`config.mk`:
```
export PLATFORM = asap7
export DESIGN_NAME = sync_fifo_mc
export DESIGN_NICKNAME = d
export VERILOG_FILES = /design/src/rtl/fifo_pkg.sv /design/src/rtl/sync_fifo_ch_ctrl.sv /design/src/rtl/sync_fifo_mc.sv
export SDC_FILE = /design/constraint.sdc
export NUM_CORES = 2
export LEC_CHECK = 0
export ABC_AREA = 1
export BUFFER_PORTS_ARGS = -buffer_cell BUFx4_ASAP7_75t_R
export CORE_UTILIZATION = 29
export CORNER = BC
export DETAILED_ROUTE_END_ITERATION = 6
export HOLD_SLACK_MARGIN = 3.0
export PLACE_DENSITY = 0.51
export REMOVE_ABC_BUFFERS = 1
export SETUP_SLACK_MARGIN = 20.0
export SLEW_MARGIN = 20
export SYNTH_ARGS = -nofsm -noshare
export SYNTH_HDL_FRONTEND = slang
export SYNTH_SLANG_ARGS = --single-unit
```
`constraint.sdc`:
```
# times in ps, capacitances in fF
create_clock -name clk -period 900 [get_ports clk]
set_input_delay 90 -clock clk [delete_from_list [all_inputs] [get_ports clk]]
set_output_delay 90 -clock clk [all_outputs]
set_load 1 [all_outputs]
```
`src/rtl/fifo_pkg.sv`:
```
// Shared FIFO package: pointer-width helper and error bit indices.
// Reused by the FIFOs of this codebase.
package fifo_pkg;

  localparam int ERR_OVF = 0;
  localparam int ERR_UDF = 1;
  localparam int ERR_W   = 2;

  function automatic int ptr_width(input int depth);
    return $clog2(depth) + 1;
  endfunction

endpackage

```
`src/rtl/sync_fifo_ch_ctrl.sv`:
```
// One channel of sync_fifo_mc: pointers, count, flags, sticky errors.
// Error bits exist only when SYNC_FIFO_MC_ERR_EN is defined.
module sync_fifo_ch_ctrl
  import fifo_pkg::*;
#(
  parameter int DEPTH    = 16,
  parameter int AF_LEVEL = DEPTH - 2,
  parameter int AE_LEVEL = 2,
  localparam int PW      = ptr_width(DEPTH),
  localparam int AW      = PW - 1
) (
  input  logic             clk,
  input  logic             arst_n,
  input  logic             wr_i,
  input  logic             rd_i,
  input  logic             ovf_evt_i,
  input  logic             udf_evt_i,
  input  logic             err_clr_i,
  output logic [AW-1:0]    waddr_o,
  output logic [AW-1:0]    raddr_o,
  output logic [PW-1:0]    count_o,
  output logic             full_o,
  output logic             empty_o,
  output logic             afull_o,
  output logic             aempty_o,
  output logic [ERR_W-1:0] err_o
);

  logic [PW-1:0] wptr_q, wptr_d;
  logic [PW-1:0] rptr_q, rptr_d;
  logic [PW-1:0] cnt_q, cnt_d;
  logic          full_q, empty_q;
  logic          afull_q, aempty_q;

  always_comb begin
    wptr_d = wptr_q + PW'(wr_i);
    rptr_d = rptr_q + PW'(rd_i);
    unique case ({wr_i, rd_i})
      2'b10:   cnt_d = cnt_q + PW'(1);
      2'b01:   cnt_d = cnt_q - PW'(1);
      default: cnt_d = cnt_q;
    endcase
  end

  // Flags come from the next count so they track state with no lag.
  always_ff @(posedge clk or negedge arst_n) begin
    if (!arst_n) begin
      wptr_q   <= '0;
      rptr_q   <= '0;
      cnt_q    <= '0;
      full_q   <= 1'b0;
      empty_q  <= 1'b1;
      afull_q  <= 1'b0;
      aempty_q <= 1'b1;
    end else begin
      wptr_q   <= wptr_d;
      rptr_q   <= rptr_d;
      cnt_q    <= cnt_d;
      full_q   <= (cnt_d == PW'(DEPTH));
      empty_q  <= (cnt_d == '0);
      afull_q  <= (cnt_d >= PW'(AF_LEVEL));
      aempty_q <= (cnt_d <= PW'(AE_LEVEL));
    end
  end

  assign waddr_o  = wptr_q[AW-1:0];
  assign raddr_o  = rptr_q[AW-1:0];
  assign count_o  = cnt_q;
  assign full_o   = full_q;
  assign empty_o  = empty_q;
  assign afull_o  = afull_q;
  assign aempty_o = aempty_q;

`ifdef SYNC_FIFO_MC_ERR_EN
  logic [ERR_W-1:0] err_q, err_d;

  always_comb begin
    err_d = err_q;
    if (err_clr_i) begin
      err_d = '0;
    end else begin
      if (ovf_evt_i) err_d[ERR_OVF] = 1'b1;
      if (udf_evt_i) err_d[ERR_UDF] = 1'b1;
    end
  end

  always_ff @(posedge clk or negedge arst_n) begin
    if (!arst_n) err_q <= '0;
    else         err_q <= err_d;
  end

  assign err_o = err_q;
`else
  logic unused_err;
  assign unused_err = ^{ovf_evt_i, udf_evt_i, err_clr_i};
  assign err_o      = '0;
`endif

endmodule

```
`src/rtl/sync_fifo_mc.sv`:
```
// Single-clock multi-channel FIFO over one shared memory.
// Sticky overflow/underflow enabled by SYNC_FIFO_MC_ERR_EN.
module sync_fifo_mc
  import fifo_pkg::*;
#(
  parameter int DATA_WIDTH = 32,
  parameter int DEPTH      = 16,
  parameter int NUM_CH     = 4,
  parameter int AF_LEVEL   = DEPTH - 2,
  parameter int AE_LEVEL   = 2,
  localparam int ADDR_WIDTH = $clog2(DEPTH),
  localparam int CH_WIDTH   = $clog2(NUM_CH)
) (
  input  logic                  clk,
  input  logic                  arst_n,
  input  logic                  wEn,
  input  logic [CH_WIDTH-1:0]   wCh,
  input  logic [DATA_WIDTH-1:0] wData,
  input  logic                  rEn,
  input  logic [CH_WIDTH-1:0]   rCh,
  output logic [DATA_WIDTH-1:0] rData,
  output logic [ADDR_WIDTH:0]   rLevel,
  output logic [NUM_CH-1:0]     full,
  output logic [NUM_CH-1:0]     empty,
  output logic [NUM_CH-1:0]     almostFull,
  output logic [NUM_CH-1:0]     almostEmpty,
  input  logic                  errClr,
  output logic [NUM_CH-1:0]     overflow,
  output logic [NUM_CH-1:0]     underflow
);

  localparam int MW = CH_WIDTH + ADDR_WIDTH;

  logic                                  rAcc, wAcc;
  logic [NUM_CH-1:0]                     wr, rd;
  logic [NUM_CH-1:0]                     ovf_evt, udf_evt;
  logic [NUM_CH-1:0][ADDR_WIDTH-1:0]     waddr, raddr;
  logic [NUM_CH-1:0][ADDR_WIDTH:0]       cnt;
  logic [NUM_CH-1:0][ERR_W-1:0]          err;
  logic [DATA_WIDTH-1:0]                 mem_q [2**MW];

  // A full channel still takes a write when it is popped this cycle.
  assign rAcc = rEn & ~empty[rCh];
  assign wAcc = wEn & (~full[wCh] | (rAcc & (rCh == wCh)));

  for (genvar c = 0; c < NUM_CH; c++) begin : g_ch
    assign wr[c]      = wAcc & (wCh == CH_WIDTH'(c));
    assign rd[c]      = rAcc & (rCh == CH_WIDTH'(c));
    assign ovf_evt[c] = wEn & ~wAcc & (wCh == CH_WIDTH'(c));
    assign udf_evt[c] = rEn & ~rAcc & (rCh == CH_WIDTH'(c));

    sync_fifo_ch_ctrl #(
      .DEPTH    (DEPTH),
      .AF_LEVEL (AF_LEVEL),
      .AE_LEVEL (AE_LEVEL)
    ) u_ctrl (
      .clk       (clk),
      .arst_n    (arst_n),
      .wr_i      (wr[c]),
      .rd_i      (rd[c]),
      .ovf_evt_i (ovf_evt[c]),
      .udf_evt_i (udf_evt[c]),
      .err_clr_i (errClr),
      .waddr_o   (waddr[c]),
      .raddr_o   (raddr[c]),
      .count_o   (cnt[c]),
      .full_o    (full[c]),
      .empty_o   (empty[c]),
      .afull_o   (almostFull[c]),
      .aempty_o  (almostEmpty[c]),
      .err_o     (err[c])
    );

    assign overflow[c]  = err[c][ERR_OVF];
    assign underflow[c] = err[c][ERR_UDF];
  end

  // Storage is deliberately left out of reset.
  always_ff @(posedge clk) begin
    if (wAcc) mem_q[MW'({wCh, waddr[wCh]})] <= wData;
  end

  assign rData  = mem_q[MW'({rCh, raddr[rCh]})];
  assign rLevel = cnt[rCh];

endmodule

```
---- After elaboration in Yosys (flattened, before gate mapping) ----
Memories as Yosys holds them, arrays and structs flattened.
Index checks and enable logic that the tools add are counted.
storage, ports and cells
  flip-flop bits (word level) ............. 76
  latch bits .............................. 0
  RAM bits ................................ 2048
  ROM bits ................................ 0
  input port bits ......................... 41
  output and inout bits ................... 61
  memories ................................ 1
operators by class
  add/subtract/negate cells ............... 16
  multipliers ............................. 0
  divide/modulo/power cells ............... 0
  order comparisons ....................... 10
  equal/unequal tests ..................... 19
  shift-type cells ........................ 0
  multiplexer cells ....................... 16
  bitwise logic cells ..................... 14
  reductions and logical operators ........ 6
memories
  memory  depth  width  read ports  clocked after Yosys merged registers in  write ports  line                source
  mem_q   64     32     1           0                                        1            sync_fifo_mc.sv:40  logic [DATA_WIDTH-1:0] mem_q [2**MW];
operator list
  operator                                                                number
  5-bit by 1-bit adder with 5-bit output                                  8
  5-bit one-hot mux with 2 select lines                                   4
  5-bit by 1-bit adder with 5-bit output (second input constant)          4
  5-bit == test (second input constant)                                   4
  5-bit by 4-bit >= comparator with 1-bit output (second input constant)  4
  5-bit by 2-bit <= comparator with 1-bit output (second input constant)  4
  5-bit logical NOT                                                       4
  5-bit by 1-bit subtractor with 5-bit output (second input constant)     4
  4-bit binary-select mux with 2-bit select                               2
  2-bit == test (second input constant)                                   8
  2-bit by 1-bit == test with 1-bit output (second input constant)        6
  1-bit bitwise AND                                                       11
  5-bit binary-select mux with 2-bit select                               1
  4-bit 2-to-1 mux                                                        2
  2-bit by 3-bit < comparator with 1-bit output (second input constant)   2
  5-bit 2-to-1 mux                                                        1
  1-bit binary-select mux with 2-bit select                               2
  2-bit logical NOT                                                       2
  1-bit 2-to-1 mux                                                        4
  2-bit == test                                                           1
  1-bit inverter                                                          2
  1-bit bitwise OR                                                        1

---- Longest topological paths before layout ----
  depth after elaboration ................. 11
  depth in mapped cells ................... 20

---- Hierarchy ----
Synthesis repeated with hierarchy kept, for this count alone.
second synthesis, totals
  cell total of the unflattened synthesis .. 14607
  area total of the unflattened synthesis .. 1804.085 µm²
modules (own cells, without submodules)
  module             instances  cells an instance  area each (µm²)  sequential area each (µm²)
  sync_fifo_mc       1          14111              1733.518         597.197
  sync_fifo_ch_ctrl  4          124                17.642           6.444

---- Worst setup path after synthesis ----
No wires, ideal clock.
  path type ............................... in2reg
  start point ............................. input rCh[1]
  end point ............................... register g_ch[3].u_ctrl.aempty_q
  setup time .............................. 15.3 ps
  data arrival time ....................... 433.9 ps
  required time ........................... 884.7 ps
  path slack .............................. 450.8 ps
  stages on the path ...................... 19
  path through ............................ BUFx6f -> INVx4 -> NOR2x2 -> NAND2x2 -> NAND2x2 -> NOR2x2 -> NAND2x1 -> AOI21x1 -> BUFx6f -> AOI21x1 -> FAx1 -> INVx1 -> FAx1 -> INVx1 -> FAx1 -> OAI21x1 -> NAND2x1 -> NAND2x1 -> NOR3x1
on the way
  longest elaborated chain between the ends .. 11
  elaborated cells between the ends (all ways) .. 15
  classes of those cells .................. order compare: 1; eq/ne: 4; mux: 3; bitwise: 7
ends and longest elaborated chain
  what                                                                       line                     source
  from (decl)                                                                sync_fifo_mc.sv:20       input logic [CH_WIDTH-1:0] rCh,
  1-bit binary-select mux with 2-bit select                                  sync_fifo_mc.sv:43       assign rAcc = rEn & ~empty[rCh];
  1-bit 2-to-1 mux (not written as such)                                     sync_fifo_mc.sv:43
  1-bit inverter                                                             sync_fifo_mc.sv:43
  1-bit bitwise AND                                                          sync_fifo_mc.sv:43
  1-bit bitwise AND                                                          sync_fifo_mc.sv:44       assign wAcc = wEn & (~full[wCh] | (rAcc & (rCh == wCh)));
  1-bit bitwise OR                                                           sync_fifo_mc.sv:44
  1-bit bitwise AND                                                          sync_fifo_mc.sv:44
  1-bit bitwise AND                                                          sync_fifo_mc.sv:47       assign wr[c] = wAcc & (wCh == CH_WIDTH'(c));
  2-bit by 1-bit == test with 1-bit output or 2-bit == test (tied branches)  sync_fifo_ch_ctrl.sv:38  unique case ({wr_i, rd_i})
  5-bit one-hot mux with 2 select lines (*)                                  sync_fifo_ch_ctrl.sv:38
  5-bit by 2-bit <= comparator with 1-bit output (*)                         sync_fifo_ch_ctrl.sv:62  aempty_q <= (cnt_d <= PW'(AE_LEVEL));
  to (signal assigned)                                                       sync_fifo_ch_ctrl.sv:62
  to (decl)                                                                  sync_fifo_ch_ctrl.sv:33  logic afull_q, aempty_q;
Mark *: on every way between the ends. The rest lies on a longest branch, timed or not. The select of a mux whose other input is x is not followed.

---- Worst setup path in the final report ----
  start point ............................. register g_ch[0].u_ctrl.rptr_q[0]
  end point ............................... output rData[0]
on the way
  longest elaborated chain between the ends .. 3
ends and longest elaborated chain
  what                                       line                     source
  from (decl)                                sync_fifo_ch_ctrl.sv:30  logic [PW-1:0] rptr_q, rptr_d;
  from (signal assigned)                     sync_fifo_ch_ctrl.sv:57  rptr_q <= rptr_d;
  4-bit binary-select mux with 2-bit select  sync_fifo_mc.sv:83       assign rData = mem_q[MW'({rCh, raddr[rCh]})];
  4-bit 2-to-1 mux (not written as such)     sync_fifo_mc.sv:83
  memory read 64 x 32 bit                    -
  to (decl)                                  sync_fifo_mc.sv:21       output logic [DATA_WIDTH-1:0] rData,
No other way between the ends. The select of a mux whose other input is x is not followed.

==> summary.md <==
| Metric | Value |
|---|---|
| Routability Congestion | `0.552` |
| Fmax | `1500 MHz` |
| Setup slack, reg-to-reg | `436 ps` |
| Yosys reg bits | `2116` |
| 1st-iter DRT viols | `1951` |
| Final Cycle Share | `74.1%` |
| Setup violators final | `0` |
| Pre-CTS setup slack | `267 ps` |
| Critical path class | `reg -> out` |
| Final core utilization | `30.0%` |
| Vias | `103000` |
| Skew final | `13.7 ps` |
| Mapped Cells | `12000` |
| PortBufs | `92` |
| CTS Buf Count | `116` |
| DR vias/cell | `8.36` |
| DRC viols | `0` |
| Most used cell along the critical path | `NAND2x1` |
| Top FF cell, synth | `DFFHQNx1` |
| Detailed placer's ending HPWL | `23600 µm` |
| CP Capture Type | `output port` |
| Hold_ws | `27.1 ps` |
| GRT overflow | `0` |
| Clk pin slew, worst setup/hold paths | `18 ps` |
| Deepest clock path buffer count | `4` |
| Worst path max stage delay | `53 ps` |
| Async S/R FF share, synth | `3.21%` |
| Vias in the first global route | `86900` |
| Critical path launch point | `g_ch[0].u_ctrl.rptr_q[0]$_DFF_PN0_` |
| Row cnt | `267` |
| Htree depth | `3` |
| Die Area | `0.00551 mm²` |
| Static leakage | `932 nW` |
| Tmin final | `667 ps` |
| Rel. slew slack | `9.56%` |
| CP required | `810 ps` |
| Net switching power of the design | `0.00645 W` |
| Class of the worst hold path | `in -> reg` |
| First-pass GRT wire length | `59200 µm` |
| Starting density of the core | `29.1%` |
| Syn. warnings | `1` |
| CP Launch Type | `register` |
| Synthesized area per cell | `0.126 µm²` |
| Critical path peak fanout | `64` |
| Pwr per Cell Area | `11900 mW/mm²` |
| Chip width | `74.2 µm` |
| Setup TNS | `0 ps` |
| ANT nets after route | `0` |
| CTS tree | `built` |
| Pre-antenna DRT Iters | `5` |
| R2r startpoint | `g_ch[0].u_ctrl.wptr_q[0]$_DFF_PN0_` |
| Count of hold-fix buffers inserted at cts | `6` |
| Core area | `0.00520 mm²` |
| FF-to-FF path depth | `9` |
| Sw Share | `34.8%` |
| Worst-path cell chain | `NOR2x1 -> OAI21x1 -> AND2x6 -> INVx3 -> BUFx6f -> AO21x1 -> AO21x1 -> NAND2x1 -> NAND2x1 -> AOI21x1 -> NOR2x1 -> NAND2x1 -> BUFx4` |
| Post-Route WL | `42400 µm` |
| P&R area growth vs syn | `3.16%` |
| Chip height | `74.2 µm` |
| Ant diodes | `0` |
| Comb power frac | `41.6%` |
| Clock Power Share | `18.3%` |
| Worst-Skew Late Latency | `104 ps` |
| Fin. Hold Viols | `0` |
| Final WS setup | `233 ps` |
| GRT Total Usage | `8.91%` |
| Pin count of the biggest net entering global routing | `105` |
| Boundary Pins | `102` |
| Pins over their slew limit | `0` |
| Post-synth cell types | `38` |
| WL per Instance | `3.44 µm` |
| Status | `finished, final reports clean` |
| Critical path endpoint | `rData[0]` |
| Hold depth | `2` |
| Sequential share of power | `40.1%` |
| Fraction of layout cells with a size suffix above 1 | `12.8%` |
| CTS root buffer | `BUFx16f` |
| Setup bufs post-CTS | `0` |
| RSZ-0062 raised after global routing | `no` |
| Crit-path slowest cell | `DFFASRHQNx1` |
| Seq/Total Area, Yosys | `41.2%` |
| Clk sink count | `2116` |
| Max_cap viols | `0` |
| Synthesized area | `0.00151 mm²` |
| CP arrival | `577 ps` |
| Power Total | `0.0185 W` |
| Layout Nets | `11500` |
| Worst Max-Slew Pin Slew | `289 ps` |
| Reg-to-reg endpoint | `mem_q[29][5]$_DFFE_PP_` |
| Internal power | `0.0121 W` |
| Post-CTS sizing | `0` |
| VDD IR max | `3680 µV` |
## metrics by stage
step	std cells	cell area, µm²
2_1_floorplan	11000	1430
3_3_place_gp	12100	1490
6_report	12300	1560
3_5_place_dp	12100	1490
5_1_grt	12300	1560
4_1_cts	12300	1550
## placed cells by master, fill, tap and decap left out, drive strengths merged, types with 5 or more instances in the layout
cell type / instances
AND2: 16
TIEHI: 68
AO21: 2277
DFFASRHQN: 68
OA21: 772
AO221: 5
AND3: 150
NOR2: 1770
OAI21: 316
TIELO: 8
NAND2: 1404
NAND3: 18
BUF: 496
OAI22: 96
FA: 9
XNOR2: 7
DFFHQN: 2048
NOR3: 22
AOI21: 1106
CKINVDC: 8
INV: 796
XOR2: 31
AO22: 6
## layout make-up
| cell class | count | area, µm² |
|---|---|---|
| tap | 803 | 23.4 |
| clock inverter | 40 | 5.57 |
| fill | 23800 | 3640 |
| sequential | 2116 | 623 |
| clock buffer | 167 | 59.7 |
| timing repair buffer | 329 | 39.0 |
| tie | 76 | 3.32 |
| inverter | 764 | 34.0 |
| multi-input combinational | 8020 | 773 |
## logic make-up (layout without fill, tap and decap cells)
logic type	after synthesis	in the layout	share of synthesized area (%)
DFF	2116	2116	41.2
and+or+nand+nor	3390	3390	20.1
buffers and inverters	1843	1300	7.78
adders and majority gates	9	9	0.121
other	2	76	0.00578
AOI/OAI and AO/OA	4583	4583	30.4
xor gates and xnor gates	38	38	0.403
## flip-flops by register name (all words and copies together), names as in the netlist
register / flops
g_ch.u_ctrl.aempty_o: 4
g_ch.u_ctrl.wptr_q: 16
mem_q: 2048
g_ch.u_ctrl.empty_o: 4
g_ch.u_ctrl.rptr_q: 16
g_ch.u_ctrl.full_o: 4
g_ch.u_ctrl.count_o: 20
g_ch.u_ctrl.afull_o: 4
## how the worst min path moves through the flow
stage | startpoint | to
finish | wData[10] | mem_q[11][10]$_DFFE_PP_
global route | arst_n | g_ch[0].u_ctrl.count_o[1]$_DFF_PN0_
CTS | wData[20] | mem_q[9][20]$_DFFE_PP_
detailed placement | mem_q[18][6]$_DFFE_PP_ | mem_q[18][6]$_DFFE_PP_
global placement | mem_q[34][11]$_DFFE_PP_ | mem_q[34][11]$_DFFE_PP_
floorplan | mem_q[50][0]$_DFFE_PP_ | mem_q[50][0]$_DFFE_PP_
## routing by layer
metal  wire (µm)  vias up  track usage (%)
M1             -    37900                -
M2         18900    60600             22.8
M3         20400     4164             18.2
M4          2640      305             1.32
M5           493        0            0.819
M6             0        0                0
M7             0        -                0
## power groups by stage
stage / combinational, W / clock (W) / sequential, W
3_5_place_dp: 0.00763 / 0 / 0.00757
6_report: 0.00771 / 0.00340 / 0.00744
2_1_floorplan: 0.0110 / 0 / 0.00750
5_1_grt: 0.00807 / 0.00353 / 0.00752
3_3_place_gp: 0.00761 / 0 / 0.00758
4_1_cts: 0.00766 / 0.00343 / 0.00745
## synthesized netlist by cell type (5+ instances only)
cell,instances,share of area [%]
NAND2x1,1369,7.9
BUFx5,7,0.054
AO221x1,5,0.048
BUFx3,86,0.50
OA21x2,772,5.2
AND2x2,13,0.075
BUFx4f,22,0.17
AOI21x1,1106,8.5
NOR3x1,22,0.23
INVx1,752,2.2
NAND2x2,35,0.34
NOR2x2,43,0.41
AO21x1,2277,13
FAx1,9,0.12
BUFx4,13,0.088
NAND3x1,18,0.19
OAI21x1,316,2.4
NOR2x1,1727,10
XNOR2x2,7,0.074
AND3x1,150,0.87
DFFASRHQNx1,68,1.7
OAI22x1,96,0.93
XOR2x2,31,0.33
BUFx6f,31,0.30
BUFx2,920,4.4
AO22x1,6,0.052
INVx4,7,0.040
DFFHQNx1,2048,39
## worst max-delay path, delay by kind of cell, from the launching register on
family | cells | cell delay, ps
DFF | 1 | 53
and+or+nand+nor | 6 | 96
buffers and inverters | 3 | 108
AOI/OAI and AO/OA | 4 | 111
Note: power is estimated with default switching activity, not from simulation.
